<file path="config.mk">
export PLATFORM = ihp-sg13g2
export DESIGN_NAME = masked_and_driver
export DESIGN_NICKNAME = d
export VERILOG_FILES = /design/src/rtl/masking_pkg.sv /design/src/rtl/masked_and_driver_lfsr16.sv /design/src/rtl/masked_and_driver.sv
export SDC_FILE = /design/constraint.sdc
export NUM_CORES = 1
export LEC_CHECK = 0
export BUFFER_PORTS_ARGS = -buffer_cell sg13g2_buf_1
export CORE_MARGIN = 20
export CORE_UTILIZATION = 30
export DETAILED_ROUTE_END_ITERATION = 7
export PLACE_DENSITY = 0.51
export SLEW_MARGIN = 40
export SYNTH_ARGS = -nofsm -noshare
export SYNTH_HDL_FRONTEND = slang
export SYNTH_SLANG_ARGS = --single-unit
</file>
<file path="constraint.sdc">
create_clock -name clk -period 1.76 [get_ports clk]
set_clock_uncertainty 0.15 [all_clocks]
set_input_delay 0.176 -clock clk [delete_from_list [all_inputs] [get_ports clk]]
set_output_delay 0.176 -clock clk [all_outputs]
set_load 0.05 [all_outputs]
</file>
<file path="src/rtl/masking_pkg.sv">
// Shared constants and types for the masked AND driver.
// Two-share masking with a 16-bit Fibonacci LFSR as randomness source.
package masking_pkg;

    localparam int D         = 2;
    localparam int RAND_SIZE = D * (D - 1) / 2;
    localparam int TIMEOUT   = 15;

    localparam logic [15:0] LFSR_SEED = 16'hACE1;
    // Taps 16,14,13,11 counted from the output end of a right shift
    localparam logic [15:0] LFSR_TAPS = 16'h002D;

    typedef enum logic [1:0] {
        IDLE = 2'd0,
        RUN  = 2'd1,
        DONE = 2'd2,
        ERR  = 2'd3
    } state_t;

endpackage

</file>
<file path="src/rtl/masked_and_driver_lfsr16.sv">
// 16-bit Fibonacci LFSR with seed load and zero-state guard.
// Load has priority over step; a zero seed maps to the default seed.
module lfsr16 (
    input  logic        clk,
    input  logic        rst_n,
    input  logic        step,
    input  logic        load,
    input  logic [15:0] seed,
    output logic [15:0] value
);
    import masking_pkg::*;

    logic [15:0] nxt;
    logic        fb;

    // Next-state selection: load, step or hold, never zero
    always_comb begin
        fb  = ^(value & LFSR_TAPS);
        nxt = value;
        if (load) begin
            nxt = seed;
        end else if (step) begin
            nxt = {fb, value[15:1]};
        end
        if (nxt == 16'h0000) begin
            nxt = LFSR_SEED;
        end
    end

    // State register, reset to the default seed
    always_ff @(posedge clk or negedge rst_n) begin
        if (!rst_n) begin
            value <= LFSR_SEED;
        end else begin
            value <= nxt;
        end
    end

endmodule

</file>
<file path="src/rtl/masked_and_driver.sv">
// Driver for an external 2-share masked AND gadget.
// Masks operands, runs the gadget with a timeout, recombines the result.
module masked_and_driver #(
    parameter int D       = masking_pkg::D,
    parameter int TIMEOUT = masking_pkg::TIMEOUT
) (
    input  logic                     clk,
    input  logic                     rst_n,
    input  logic                     start,
    input  logic                     a_in,
    input  logic                     b_in,
    input  logic                     seed_load,
    input  logic [15:0]              seed_in,
    output logic                     busy,
    output logic                     result,
    output logic                     result_valid,
    output logic                     err,
    output logic [D-1:0]             ina,
    output logic [D-1:0]             inb,
    output logic [D*(D-1)/2-1:0]     rin,
    output logic                     and_enable,
    input  logic                     and_done,
    input  logic [D-1:0]             and_out
);
    import masking_pkg::*;

    // Only the two-share gadget is supported by the share wiring below
    localparam logic [3:0] CNT_LAST = 4'(TIMEOUT - 1);

    state_t      state;
    state_t      state_nxt;
    logic [3:0]  wait_cnt;
    logic        start_q;
    logic        accept;
    logic        seed_ok;
    logic        step;
    logic [15:0] lfsr_q;
    logic        lfsr_unused;

    // A held start counts as one request; only a fresh rise is accepted
    assign accept  = (state == IDLE) && start && !start_q;
    assign seed_ok = (state == IDLE) && seed_load;
    assign step    = accept && !seed_load;

    assign lfsr_unused = ^lfsr_q[15:3];

    lfsr16 u_lfsr (
        .clk   (clk),
        .rst_n (rst_n),
        .step  (step),
        .load  (seed_ok),
        .seed  (seed_in),
        .value (lfsr_q)
    );

    // Outputs decoded from the state so reset clears them at once
    assign busy         = (state != IDLE);
    assign and_enable   = (state == RUN);
    assign result_valid = (state == DONE);
    assign err          = (state == ERR);

    // Next-state logic; done beats a same-cycle timeout
    always_comb begin
        state_nxt = state;
        unique case (state)
            IDLE: if (accept) state_nxt = RUN;
            RUN: begin
                if (and_done) begin
                    state_nxt = DONE;
                end else if (wait_cnt == CNT_LAST) begin
                    state_nxt = ERR;
                end
            end
            DONE:    state_nxt = IDLE;
            ERR:     state_nxt = IDLE;
            default: state_nxt = IDLE;
        endcase
    end

    // State register and start edge tracker
    always_ff @(posedge clk or negedge rst_n) begin
        if (!rst_n) begin
            state   <= IDLE;
            start_q <= 1'b0;
        end else begin
            state   <= state_nxt;
            start_q <= start;
        end
    end

    // Wait counter: cleared on accept, counts RUN cycles without done
    always_ff @(posedge clk or negedge rst_n) begin
        if (!rst_n) begin
            wait_cnt <= 4'd0;
        end else if (accept) begin
            wait_cnt <= 4'd0;
        end else if (state == RUN && !and_done) begin
            wait_cnt <= wait_cnt + 4'd1;
        end
    end

    // Share registers, loaded from the pre-step LFSR state on accept
    always_ff @(posedge clk or negedge rst_n) begin
        if (!rst_n) begin
            ina <= '0;
            inb <= '0;
            rin <= '0;
        end else if (accept) begin
            ina <= {a_in ^ lfsr_q[0], lfsr_q[0]};
            inb <= {b_in ^ lfsr_q[1], lfsr_q[1]};
            rin <= lfsr_q[2];
        end
    end

    // Recombined result, captured only on done while running
    always_ff @(posedge clk or negedge rst_n) begin
        if (!rst_n) begin
            result <= 1'b0;
        end else if (state == RUN && and_done) begin
            result <= and_out[0] ^ and_out[1];
        end
    end

endmodule

</file>
<file path="ihp-sg13g2_excerpts/config.mk">
# Some lines of ihp-sg13g2/config.mk
# The design's config.mk overrides what is set with ?=.
export DONT_USE_CELLS += \
sg13g2_lgcp_1 \
sg13g2_sighold \
sg13g2_slgcp_1 \
sg13g2_dfrbp_2
export MIN_ROUTING_LAYER    ?= Metal2
export MAX_ROUTING_LAYER    ?= Metal5
</file>
<file path="ihp-sg13g2_excerpts/tech.lef">
# Some lines of ihp-sg13g2/lef/sg13g2_tech.lef
LAYER Metal1
  TYPE ROUTING ;
  DIRECTION HORIZONTAL ;
  PITCH 0.42 ;
  WIDTH 0.16 ;
END Metal1
LAYER Metal2
  TYPE ROUTING ;
  DIRECTION VERTICAL ;
  PITCH 0.48 ;
  WIDTH 0.20 ;
END Metal2
LAYER Metal3
  TYPE ROUTING ;
  DIRECTION HORIZONTAL ;
  PITCH 0.42 ;
  WIDTH 0.20 ;
END Metal3
LAYER Metal4
  TYPE ROUTING ;
  DIRECTION VERTICAL ;
  PITCH 0.48 ;
  WIDTH 0.20 ;
END Metal4
LAYER Metal5
  TYPE ROUTING ;
  DIRECTION HORIZONTAL ;
  PITCH 0.42 ;
  WIDTH 0.20 ;
END Metal5
# Some lines of ihp-sg13g2/lef/sg13g2_stdcell.lef
SITE CoreSite
  CLASS CORE ;
  SIZE 0.48 BY 3.78 ;
END CoreSite
</file>
<file path="ihp-sg13g2_excerpts/setRC.tcl">
# Some lines of ihp-sg13g2/setRC.tcl
# kohm/um and pF/um, for estimates until the routed wires are extracted.
set_layer_rc -layer Metal2 -resistance 2.53519E-03 -capacitance 1.69121E-04
set_layer_rc -layer Metal3 -resistance 1.54329E-03 -capacitance 1.82832E-04
set_layer_rc -layer Metal4 -resistance 6.31424E-04 -capacitance 1.66454E-04
set_layer_rc -layer Metal5 -resistance 6.84051E-04 -capacitance 8.57431E-05
set_wire_rc -signal -resistance 2.07259E-03 -capacitance 1.73072E-04
set_wire_rc -clock -resistance 2.48603E-03 -capacitance 1.44812E-04
</file>
<file path="ihp-sg13g2_excerpts/cells.lib">
/* An excerpt, not the whole library; the values are those that the flow read. It holds, for a
   selection of cell families, the type with the most instances after synthesis (run 1). It also
   covers part of the worst setup path after synthesis (run 1). Some of that path's arcs have their
   delay table, with only the index points near the path's slews and loads. Of an arc's conditions,
   only those that set its delay on the path are kept. Everything else is left out. */
/* ihp-sg13g2/lib/sg13g2_stdcell_typ_1p20V_25C.lib */
library (sg13g2_stdcell_typ_1p20V_25C) {
  delay_model : table_lookup;
  capacitive_load_unit (1,pf);
  leakage_power_unit : "1pW";
  time_unit : "1ns";
  voltage_unit : "1V";
  nom_temperature : 25;
  nom_voltage : 1.2;
  operating_conditions (sg13g2_stdcell_typ_1p20V_25C) {
    process : 1;
    temperature : 25;
    voltage : 1.2;
  }
  lu_table_template (TIMING_DELAY_7x7ds1) {
    variable_1 : input_net_transition;
    variable_2 : total_output_net_capacitance;
  }
  cell (sg13g2_a221oi_1) {
    area : 14.5152;
    pin (Y) {
      direction : "output";
      function : "!((A1*A2)+(B1*B2)+C1)";
      timing () {
        related_pin : "A2";
        timing_sense : negative_unate;
        timing_type : combinational;
        when : "(A1 * !B1 * !B2 * !C1)";
        cell_fall (TIMING_DELAY_7x7ds1) {
          index_1 ("0.0966, 0.174");
          index_2 ("0.001, 0.0234");
          values ( \
            "0.0883934, 0.192661", \
            "0.112074, 0.226075" \
          );
        }
      }
    }
    pin (A1) {
      direction : "input";
      capacitance : 0.00296655;
      rise_capacitance : 0.00294125;
      fall_capacitance : 0.00299185;
    }
    pin (A2) {
      direction : "input";
      capacitance : 0.00300247;
      rise_capacitance : 0.00305076;
      fall_capacitance : 0.00295419;
    }
    pin (B1) {
      direction : "input";
      capacitance : 0.00292453;
      rise_capacitance : 0.00291621;
      fall_capacitance : 0.00293285;
    }
    pin (B2) {
      direction : "input";
      capacitance : 0.00302059;
      rise_capacitance : 0.00308525;
      fall_capacitance : 0.00295594;
    }
    pin (C1) {
      direction : "input";
      capacitance : 0.0028559;
      rise_capacitance : 0.00293337;
      fall_capacitance : 0.00277843;
    }
  }
  cell (sg13g2_dfrbpq_1) {
    area : 48.9888;
    cell_leakage_power : 510.516;
    pin (Q) {
      direction : "output";
      function : "IQ";
      timing () {
        related_pin : "CLK";
        timing_sense : non_unate;
        timing_type : rising_edge;
        cell_fall (TIMING_DELAY_7x7ds1) {
          index_1 ("0.0186, 0.0966");
          index_2 ("0.001, 0.0234");
          values ( \
            "0.154285, 0.209118", \
            "0.191894, 0.246853" \
          );
        }
      }
    }
    pin (CLK) {
      direction : "input";
      capacitance : 0.00276968;
      rise_capacitance : 0.00296935;
      fall_capacitance : 0.00253673;
    }
    pin (D) {
      direction : "input";
      capacitance : 0.00141962;
      rise_capacitance : 0.00140953;
      fall_capacitance : 0.00142972;
    }
    pin (RESET_B) {
      direction : "input";
      capacitance : 0.00508666;
      rise_capacitance : 0.00509659;
      fall_capacitance : 0.00507838;
    }
    ff (IQ,IQN) {
      clear : "RESET_B'";
      clocked_on : "CLK";
      next_state : "D";
    }
  }
  cell (sg13g2_inv_1) {
    area : 5.4432;
    cell_leakage_power : 63.0032;
    pin (Y) {
      direction : "output";
      function : "!(A)";
    }
    pin (A) {
      direction : "input";
      capacitance : 0.00286745;
      rise_capacitance : 0.0029192;
      fall_capacitance : 0.00281571;
    }
  }
  cell (sg13g2_inv_4) {
    area : 10.8864;
    pin (Y) {
      direction : "output";
      function : "!(A)";
      timing () {
        related_pin : "A";
        timing_sense : negative_unate;
        timing_type : combinational;
        cell_fall (TIMING_DELAY_7x7ds1) {
          index_1 ("0.174, 0.3294, 0.6408");
          index_2 ("0.001, 0.0936");
          values ( \
            "0.0399339, 0.151627", \
            "0.0498548, 0.202455", \
            "0.0632911, 0.277363" \
          );
        }
      }
    }
    pin (A) {
      direction : "input";
      capacitance : 0.0112211;
      rise_capacitance : 0.0114223;
      fall_capacitance : 0.0110198;
    }
  }
  cell (sg13g2_nor2_1) {
    area : 7.2576;
    pin (Y) {
      direction : "output";
      function : "!(A+B)";
      timing () {
        related_pin : "B";
        timing_sense : negative_unate;
        timing_type : combinational;
        cell_fall (TIMING_DELAY_7x7ds1) {
          index_1 ("0.0966, 0.174, 0.3294");
          index_2 ("0.001, 0.0234");
          values ( \
            "0.0431965, 0.119781", \
            "0.0545436, 0.154157", \
            "0.0688692, 0.205559" \
          );
        }
      }
    }
    pin (A) {
      direction : "input";
      capacitance : 0.00304068;
      rise_capacitance : 0.00301218;
      fall_capacitance : 0.00306918;
    }
    pin (B) {
      direction : "input";
      capacitance : 0.00291906;
      rise_capacitance : 0.00299277;
      fall_capacitance : 0.00284534;
    }
  }
  cell (sg13g2_nor3_1) {
    area : 9.072;
    cell_leakage_power : 95.0841;
    pin (Y) {
      direction : "output";
      function : "!(A+B+C)";
    }
    pin (A) {
      direction : "input";
      capacitance : 0.00301098;
      rise_capacitance : 0.00297013;
      fall_capacitance : 0.00305182;
    }
    pin (B) {
      direction : "input";
      capacitance : 0.00302226;
      rise_capacitance : 0.00301265;
      fall_capacitance : 0.00303188;
    }
    pin (C) {
      direction : "input";
      capacitance : 0.00289876;
      rise_capacitance : 0.00297618;
      fall_capacitance : 0.00282134;
    }
  }
  cell (sg13g2_or4_1) {
    area : 14.5152;
    pin (X) {
      direction : "output";
      function : "(A+B+C+D)";
      timing () {
        related_pin : "B";
        timing_sense : positive_unate;
        timing_type : combinational;
        cell_fall (TIMING_DELAY_7x7ds1) {
          index_1 ("0.0186, 0.0966");
          index_2 ("0.001, 0.0234");
          values ( \
            "0.181325, 0.268258", \
            "0.207851, 0.294941" \
          );
        }
      }
    }
    pin (A) {
      direction : "input";
      capacitance : 0.00258785;
      rise_capacitance : 0.00260102;
      fall_capacitance : 0.00257468;
    }
    pin (B) {
      direction : "input";
      capacitance : 0.00249715;
      rise_capacitance : 0.00253225;
      fall_capacitance : 0.00246206;
    }
    pin (C) {
      direction : "input";
      capacitance : 0.00246439;
      rise_capacitance : 0.00251537;
      fall_capacitance : 0.00241342;
    }
    pin (D) {
      direction : "input";
      capacitance : 0.00238229;
      rise_capacitance : 0.00248657;
      fall_capacitance : 0.00227801;
    }
  }
}
</file>
# Word level (Yosys, flattened, before mapping)

Cells that the tools add are included.

$add $sub $neg: 1
Equal/unequal tests: 6
Bitwise logic cells: 3
Reductions and logical operators: 16
Multiplexer cells: 9

Operators with widths:

| cell                                          | number |
|---|---|
| 2-to-1 mux 16 bit                             | 3 |
| zero test 16 bit                              | 1 |
| XOR reduction 16 bit                          | 1 |
| 2-to-1 mux 4 bit                              | 2 |
| logical AND 1 bit                             | 6 |
| 2-to-1 mux 2 bit                              | 3 |
| case mux 2 bit (3 select lines)               | 1 |
| adder 4 x 1 -> 4 bit, second input constant   | 1 |
| == test 2 bit, second input constant          | 2 |
| == test 4 bit, second input constant          | 1 |
| nonzero test 2 bit                            | 2 |
| zero test 1 bit                               | 3 |
| != test 3 x 1 -> 1 bit, second input constant | 1 |
| XOR 1 bit                                     | 3 |
| == test 2 x 1 -> 1 bit, second input constant | 1 |
| zero test 2 bit                               | 1 |
| != test 2 bit, second input constant          | 1 |
| AND reduction 2 bit                           | 1 |
| OR reduction 2 bit                            | 1 |

Bits of input ports: 25
Logic and storage cells: 43
Bits in registers: 29

# Depth between registers and ports, before layout

Gate-level depths: netlist (run 1).

Depth in word-level cells: 8
Mapped depth: 7
Mapped depth without buffers: 7

# Hierarchy

Synthesis (run 1) repeated with hierarchy kept, for this count alone.

Cell total of the unflattened synthesis: 159
Area, all modules: 2796.0 sq um

Modules (own cells, without submodules):

| module            | instances | area an instance (sq um) | cells an instance |
|---|---|---|---|
| lfsr16            | 1         | 1685.6                   | 104 |
| masked_and_driver | 1         | 1110.4                   | 55 |

# Worst setup path before layout (run 1)

No wires, ideal clock.

Path type: flip-flop to flip-flop
Start point: register state[0]
End point: register u_lfsr.value[0]
Clock period less this slack: 1.571 ns
Stages on the path, launching flop included: 8
Buffers on the path: 0
Setup slack: 0.189 ns
Setup time: 0.129 ns
Data required time: 1.481 ns
Data arrival time: 1.292 ns
Path through: dfrbpq_1 > nor2_2 > inv_4 > nor2_2 > a221oi_1 > or4_1 > nor4_2 > nor2_1

Cells in the longest elaborated chain, start to end: 8
Elaborated cells between the ends (all ways): 9
Those cells by class: 3 x mux; 6 x reduce/logical

Ends and longest elaborated chain:

| element                         | RTL line                                         | text |
|---|---|---|
| start: declaration              | masked_and_driver.sv:30                          | `state_t state;` |
| start signal: assignment        | masked_and_driver.sv:86                          | `state <= state_nxt;` |
| zero test 2 bit (*)             | masked_and_driver.sv:41, masked_and_driver.sv:42 |  |
| logical AND 1 bit (2 in series) | masked_and_driver.sv:41                          | `assign accept = (state == IDLE) && start && !start_q;` |
| logical AND 1 bit               | masked_and_driver.sv:43                          | `assign step = accept && !seed_load;` |
| 2-to-1 mux 16 bit               | masked_and_driver_lfsr16.sv:22                   | `end else if (step) begin` |
| 2-to-1 mux 16 bit (*)           | masked_and_driver_lfsr16.sv:20                   | `if (load) begin` |
| zero test 16 bit                | masked_and_driver_lfsr16.sv:25                   | `if (nxt == 16'h0000) begin` |
| 2-to-1 mux 16 bit (*)           | masked_and_driver_lfsr16.sv:25                   |  |
| end signal: assignment          | masked_and_driver_lfsr16.sv:35                   | `value <= nxt;` |
| end: declaration                | masked_and_driver_lfsr16.sv:9                    | `output logic [15:0] value` |

Every way passes the cells marked *; elsewhere a longest branch is shown, timed or not.
A chain may end at the register's enable or synchronous reset.

# Worst setup path after layout (run 1)

Start point: register state[0]
End point: register u_lfsr.value[11]

The elaborated chain is that of the path after synthesis.

# Cells and area after synthesis (run 1), for the excerpt's cell types

Instances and area:

| cell                          | number | area of all instances (sq um) |
|---|---|---|
| dfrbpq_1                      | 29     | 1420.7 |
| inv_1                         | 20     | 108.9 |
| nor3_1                        | 16     | 145.2 |
| nor2_1                        | 15     | 108.9 |
| a221oi_1                      | 11     | 159.7 |
| or4_1                         | 2      | 29.0 |
| inv_4                         | 1      | 10.9 |
| types not in the excerpt (24) | 64     | 742.1 |
| all cells                     | 158    | 2725.2 |

# Worst setup path after synthesis (run 1), arc by arc

No wires, ideal clock.

Path type: flip-flop to flip-flop
Launch clock arrival: 0.0000 ns

Arcs:

| cell     | timing arc | transitions | slew at the input (ns) | load (pF) | arc delay (ns) |
|---|---|---|---|---|---|
| dfrbpq_1 | CLK->Q     | rise->fall  | 0.0000                 | 0.0197    | 0.1910 |
| nor2_2   | A->Y       | fall->rise  | 0.0680                 | 0.0396    | 0.1732 |
| inv_4    | A->Y       | rise->fall  | 0.1802                 | 0.0697    | 0.1244 |
| nor2_2   | B->Y       | fall->rise  | 0.0896                 | 0.0275    | 0.1423 |
| a221oi_1 | A2->Y      | rise->fall  | 0.1350                 | 0.0039    | 0.1142 |
| or4_1    | B->X       | fall->fall  | 0.0824                 | 0.0058    | 0.2218 |
| nor4_2   | A->Y       | fall->rise  | 0.0512                 | 0.0240    | 0.2598 |
| nor2_1   | B->Y       | rise->fall  | 0.2634                 | 0.0014    | 0.0651 |

Data arrival time: 1.2919 ns
Data required time: 1.4812 ns
Setup slack: 0.1893 ns

==> summary.md, run 1 <==
| Metric | Value |
|---|---|
| First-pass GRT wire length | `just over 9 mm` |
| Syn Nets | `about 180` |
| Kind of start point of the critical path | `flop` |
| Synth warn | `1` |
| Nets | `~250` |
| Resize count post-CTS | `0` |
| VDD IR max | `0.00419 V` |
| FF-to-FF setup slack | `between 100 and 150 ps` |
| Final hold vios | `0` |
| Worst Hold Class | `in2reg` |
| Layout cell share with drive strength beyond 1 | `a little over a tenth` |
| Max-fanout violation count | `0` |
| Area leader, netlist | `dfrbpq_1` |
| Placer Congestion | `between 0.4 and 0.5` |
| Die ar. | `18300 um2` |
| Max Cap Viol | `0` |
| CTS max path bufs | `2` |
| # diodes | `0` |
| RR Startpoint | `state[0]` |
| Top post-synthesis cells by count | `dfrbpq_1, inv_1, nor3_1` |
| Mapped Cells | `between 150 and 200` |
| Sequential share of the synthesized area | `52.1%` |
| Total Negative Setup Slacks | `0 ps` |
| Tap Count | `0` |
| Area fraction of the dominant cell type after synthesis | `52.1%` |
| Dpl hpwl | `~4.6 mm` |
| Crit end category | `flop` |
| Die Span X | `135 um` |
| RSZ-0062 raised after global routing | `no` |
| Worst setup path end | `u_lfsr.value[11]` |
| Layout Area Growth over Synthesis | `21.6%` |
| Drt wl/cell | `between 20 and 30 um` |
| Post-DR vias/cell | `5.84` |
| Slew Limit Fails | `0` |
| Hold path start | `seed_in[14]` |
| Placeable Area | `roughly 8600 um2` |
| I/O pins | `35` |
| Rows | `24` |
| Synth Flop Type | `dfrbpq_1` |
| Reg-to-reg endpoint | `u_lfsr.value[11]` |
| P per Cell Area | `around 620 nW/um2` |
| Measured slew at the worst slew-check pin | `381 ps` |
| Arr. time, crit path | `around 1600 ps` |
| Starting DRT DRC Count | `~70` |
| Final period util | `between 90% and 100%` |
| Sink Count | `29` |
| Largest net degree at the start of global routing | `9` |
| Slew margin rel. | `about 85%` |
| CP max FO | `7` |
| Latest clock arrival within the worst-skew pair | `roughly 220 ps` |
| Vias post-DR | `~1300` |
| Vias in the first global route | `1417` |
| Setup-failing EPs final | `0` |
| Max Fclk | `slightly above 600 MHz` |
| Post-route ant nets | `0` |
| Clk slew on worst S/H paths | `~40 ps` |
| Status | `finished clean` |
| Register bit total from synthesis | `29` |
| Die height | `approximately 140 um` |
| Number of antenna violations at the first check in global routing | `0` |
| Number of buffers created by CTS | `9` |
| CP Class | `reg2reg` |
| Synth area leaders | `dfrbpq_1, a221oi_1, nor3_1, inv_1, nor2_1` |
| Post-route cell area | `between 3000 and 4000 um2` |
| Critical Path RT | `around 1700 ps` |
| Root Driver | `buf_4` |
| Starting Density | `31.6%` |
| Grt ovf | `0` |
| # placed instances | `roughly 210` |
| Routed WL | `just under 6 mm` |
| Port Buf Inserts | `34` |
| Minimum clock period | `around 1600 ps` |
| Total track usage | `4.85%` |
| Crit path from | `state[0]` |
| Synthesized area | `roughly 2700 um2` |
| Non-filler cells, final | `~230` |
| DRT Pass-1 Iters | `4` |
| TritonCTS clock tree | `done` |
| Avg Synthesized Cell Area | `between 15 and 20 um2` |
| Drc violations | `0` |
| Max H-tree Level | `3` |
| Reg2reg path depth | `9` |
| Leak | `approximately 0.34 uW` |
| Most numerous cell in the Yosys netlist | `dfrbpq_1` |
| Count of cell types in the netlist | `31` |
| Cell Area, Placed | `approximately 3100 um2` |
-- how the worst min path moves through the flow --
| stage | slack, ps | to | cells after the start |
|---|---|---|---|
| after floorplan | 60 | start_q | 0 |
| after global placement | 140 | inb[1] | 2 |
| after detailed placement | 140 | inb[1] | 2 |
| after CTS | 3 | inb[1] | 3 |
| after global routing | 30 | u_lfsr.value[1] | 3 |
| final | 20 | u_lfsr.value[14] | 3 |
-- sequential cells by signal, indices dropped and copies added (netlist names) --
| signal | flops |
|---|---|
| wait_cnt | 4 |
| rin | 1 |
| u_lfsr.value | 16 |
| result | 1 |
| inb | 2 |
| state | 2 |
| ina | 2 |
| start_q | 1 |
-- cell families (layout without fill, tap and decap cells) --
logic type	Yosys count	in the layout	synth area share (%)
AO/OA/AOI/OAI	16	16	7.59
XOR/XNOR	10	10	5.33
buffers and inverters	26	93	5.79
flip-flops	29	29	52.1
multiplexers	5	5	3.40
AND/OR/NAND/NOR	72	72	25.8
-- worst max-delay path: stages, from the launching register on --
cell,delay (ps)
dfrbpq_1,190
buf_1,120
or3_2,170
buf_1,150
nor3_1,60
a221oi_1,140
nand4_1,180
nor4_2,180
buf_1,140
nor2b_1,40
-- layout by cell type, fill, tap and decap left out, drive strengths merged --
cell / Yosys / layout
and3: 4 / 4
dlygate4sd3: 0 / 3
a221oi: 11 / 11
nor3: 16 / 16
nand2b: 2 / 2
or2: 1 / 1
or3: 2 / 2
nand2: 2 / 2
nand3b: 1 / 1
a22oi: 1 / 1
nand4: 5 / 5
nand3: 5 / 5
xnor2: 5 / 5
a21oi: 3 / 3
buf: 5 / 66
dfrbpq: 29 / 29
nor2b: 9 / 9
and2: 2 / 2
nor4: 4 / 4
inv: 21 / 24
o21ai: 1 / 1
mux2: 5 / 5
nor2: 17 / 17
or4: 2 / 2
xor2: 5 / 5
-- final cells by class --
cell class / instances / area, um2
fillers: 575 / 5310
multi-input cells: 103 / 1150
clock buffers: 9 / 131
flip-flops and latches: 29 / 1420
inverters: 21 / 120
clock inverters: 3 / 16.3
repair buffers: 60 / 479
-- repair_timing --
action                                  4_1_cts  5_1_grt
endpoints found under the setup margin        0        8
endpoints found under the hold margin         2        1
hold buffers                                  2        1
setup buffers                                 0        1
-- metrics by stage --
step	total power [uW]	setup slack [ps]	hold WS, ps	utilization (%)
after floorplan	1550	189	58.2	-
after CTS	2080	126	3.10	38.2
final	2070	141	20.3	38.4
after detailed placement	1710	82.0	145	36.1
after global routing	2170	5.94	27.8	38.4
after global placement	1710	74.5	141	36.1
-- routing by layer --
| metal | up-vias | GRT usage (%) | routed length (um) |
|---|---|---|---|
| Metal3 | 10 | 8.36 | 2720 |
| Metal5 | - | 0 | 0 |
| Metal1 | 711 | - | - |
| Metal4 | 0 | 0 | 47 |
| Metal2 | 592 | 11.4 | 3150 |
-- power by group --
group	internal, uW	switching [uW]	total, uW
Clock	192	166	357
Combinational	194	303	497
Sequential	1120	86.3	1210
Total	1510	555	2070
No activity file was read; power rests on OpenSTA's default activity.
==> run 2, diff against run 1 <==
--- a/config.mk
+++ b/config.mk
@@ -6,10 +6,8 @@
 export NUM_CORES = 1
 export LEC_CHECK = 0
 export BUFFER_PORTS_ARGS = -buffer_cell sg13g2_buf_1
-export CORE_MARGIN = 20
 export CORE_UTILIZATION = 30
 export DETAILED_ROUTE_END_ITERATION = 7
-export PLACE_DENSITY = 0.51
 export SLEW_MARGIN = 40
 export SYNTH_ARGS = -nofsm -noshare
 export SYNTH_HDL_FRONTEND = slang
==> summary.md, run 2 (synthesized netlist as in run 1, its figures left out) <==
| Metric | Value |
|---|---|
| Status | `finished clean (unchanged)` |
| Endpoint of the worst hold path | `state[1] (was u_lfsr.value[14])` |
| Starting Density | `31.6% (unchanged)` |
| Number of antenna violations at the first check in global routing | `0 (unchanged)` |
| Placeable Area | `8620 um2 (unchanged)` |
| Gate power share | `23.7% (was 24.1%)` |
| Vias post-DR | `1258 (was 1313)` |
| Largest register by flop count | `u_lfsr.value (unchanged)` |
| VDD IR max | `0.00376 V (was 0.00419 V)` |
| Total Negative Setup Slacks | `0 ps (unchanged)` |
| Die ar. | `17000 um2 (was 18300 um2)` |
| I/O pins | `35 (unchanged)` |
| Minimum clock period | `1600 ps (was 1620 ps)` |
| Biggest regs | `u_lfsr.value (16), wait_cnt (4) (unchanged)` |
| Total track usage | `4.60% (was 4.85%)` |
| First-pass GRT wire length | `8.59 mm (was 9.18 mm)` |
| GR peak layer | `Metal2 (unchanged)` |
| Final hold vios | `0 (unchanged)` |
| Measured slew at the worst slew-check pin | `343 ps (was 381 ps)` |
| Total power | `2040 uW (was 2070 uW)` |
| Max-fanout violation count | `0 (unchanged)` |
| Arr. time, crit path | `1560 ps (was 1580 ps)` |
| Metal3 Track Usage GR | `6.85% (was 8.36%)` |
| Hold path start | `and_done (was seed_in[14])` |
| Port Buf Inserts | `34 (unchanged)` |
| Slew Limit Fails | `0 (unchanged)` |
| Slowest stage cell, crit path | `or4_1 (was dfrbpq_1)` |
| Clk slew on worst S/H paths | `30 ps (was 40 ps)` |
| Rows | `24 (unchanged)` |
| Kind of start point of the critical path | `flop (unchanged)` |
| Layout cell share with drive strength beyond 1 | `10.6% (was 10.7%)` |
| Routed WL | `5.51 mm (was 5.92 mm)` |
| Max FFs per register | `16 (unchanged)` |
| Sw Ratio | `26.5% (was 26.9%)` |
| Grt ovf | `0 (unchanged)` |
| RR Startpoint | `state[0] (unchanged)` |
| # placed instances | `203 (was 209)` |
| Non-filler cells, final | `217 (was 225)` |
| Reg2reg path depth | `8 (was 9)` |
| FF-to-FF setup slack | `160 ps (was 140 ps)` |
| Max Cap Viol | `0 (unchanged)` |
| Max H-tree Level | `3 (unchanged)` |
| Leak | `0.344 uW (was 0.341 uW)` |
| Int Pwr | `1500 uW (was 1510 uW)` |
| Setup-failing EPs final | `0 (unchanged)` |
| Reg power frac | `59.1% (was 58.6%)` |
| Die height | `130 um (was 135 um)` |
| Final period util | `91.2% (was 92.0%)` |
| Worst Hold Class | `in2reg (unchanged)` |
| Post-route ant nets | `0 (unchanged)` |
| Drt wl/cell | `25.4 um (was 26.3 um)` |
| Dpl hpwl | `4.44 mm (was 4.63 mm)` |
| Die Span X | `130 um (was 135 um)` |
| Nets | `241 (was 249)` |
| Tap Count | `0 (unchanged)` |
| # diodes | `0 (unchanged)` |
| Drc violations | `0 (unchanged)` |
| Storage element area | `1420 um2 (unchanged)` |
| CP Class | `reg2reg (unchanged)` |
| Largest net degree at the start of global routing | `9 (unchanged)` |
| Routing usage on Metal2 | `12.2% (was 11.4%)` |
| Slew margin rel. | `86.3% (was 84.8%)` |
| Post-DR vias/cell | `5.80 (was 5.84)` |
| CP max FO | `8 (was 7)` |
| Critical path, cell by cell | `nor2_2, buf_2, mux2_2, nand3_1, or4_1, nor4_2, buf_1, nor2b_1 (was buf_1, or3_2, buf_1, nor3_1, a221oi_1, nand4_1, nor4_2, buf_1, nor2b_1)` |
| TritonCTS clock tree | `done (unchanged)` |
| Slowest Stage Delay on Critical Path | `250 ps (was 190 ps)` |
| Clock power share | `17.1% (was 17.3%)` |
| CTS max path bufs | `2 (unchanged)` |
| DRT Pass-1 Iters | `4 (unchanged)` |
| Placer Congestion | `0.478 (was 0.496)` |
| Footprint of the multi-input gates | `1150 um2 (unchanged)` |
| Sink Count | `29 (unchanged)` |
| Critical Path RT | `1710 ps (was 1720 ps)` |
| Layout Area Growth over Synthesis | `18.7% (was 21.6%)` |
| Reg-to-reg endpoint | `u_lfsr.value[15] (was u_lfsr.value[11])` |
| Number of buffers created by CTS | `9 (unchanged)` |
| Commonest non-fill, non-tap cell in the layout | `buf_1 (unchanged)` |
| WHS Path Cells | `3 (unchanged)` |
| Root Driver | `buf_4 (unchanged)` |
| Crit end category | `flop (unchanged)` |
| Vias in the first global route | `1316 (was 1417)` |
| Most frequent cells in the layout | `buf_1, dfrbpq_1, inv_1 (unchanged)` |
| Metal4 GRT Util | `0% (unchanged)` |
| P per Cell Area | `632 nW/um2 (was 623 nW/um2)` |
| Latest clock arrival within the worst-skew pair | `220 ps (about the same)` |
| Fill cell count | `574 (was 575)` |
| RSZ-0062 raised after global routing | `no (unchanged)` |
| Starting DRT DRC Count | `64 (was 68)` |
| Max Fclk | `623 MHz (was 618 MHz)` |
| Sw Pwr | `542 uW (was 555 uW)` |
[run 2: cell count changes in the layout (fill, tap and decap cells not counted)]
cell	delta
buf_1	-5
buf_2	-1
dlygate4sd3_1	-2
[run 2: what timing repair did]
action / CTS / global route
resized for setup: 0 / 1
setup buffers: 0 / 1
setup endpoints to repair: 0 / 8
hold buffers: 1 / 0
endpoints found under the hold margin: 1 / 0
[run 2: worst max-delay path: cells and delay by family, from the launching register on]
kind	cells	cell delay, ps
simple gates	5	700
buf+inv	2	290
flops	1	220
mux	1	130
[run 2: how the worst max path moves through the flow]
stage                     startpoint               end  cells after the start
after floorplan             state[0]   u_lfsr.value[0]                      7
after global placement         start  u_lfsr.value[11]                      9
after detailed placement       start  u_lfsr.value[11]                      9
after CTS                   state[0]  u_lfsr.value[15]                      8
after global routing        state[0]  u_lfsr.value[11]                      8
final                       state[0]  u_lfsr.value[15]                      8
[run 2: power by group through the flow]
stage	clock network (uW)	registers (uW)	logic, uW
CTS	358	1210	487
global route	385	1220	531
finish	350	1210	485
floorplan	0	1290	256
detailed placement	0	1220	483
global placement	0	1220	479
[run 2: area by class of cell]
cell class,instances,share of cell area [%]
Clock inverter,3,0.505
Sequential cell,29,43.9
Multi-Input combinational cell,103,35.4
Clock buffer,9,4.04
Timing Repair Buffer,52,12.4
Inverter,21,3.70
[run 2: metrics by stage]
| stage | utilization, % | instance area, um2 | worst slack, ps | hold slack, ps |
|---|---|---|---|---|
| 2_1_floorplan | - | 2730 | 189 | 58.2 |
| 5_1_grt | 37.5 | 3240 | 7.44 | 13.4 |
| 3_5_place_dp | 35.5 | 3060 | 55.4 | 143 |
| 3_3_place_gp | 35.5 | 3060 | 27.8 | 141 |
| 4_1_cts | 37.4 | 3220 | 71.4 | 1.42 |
| 6_report | 37.5 | 3240 | 155 | 4.27 |
[run 2: layer usage]
layer   vias up  part of all wire [%]  wire (um)
Metal1      693                     -          -
Metal2      552                    56       3080
Metal3       13                    43       2380
Metal4        0                  0.98         54
Metal5        -                     0          0
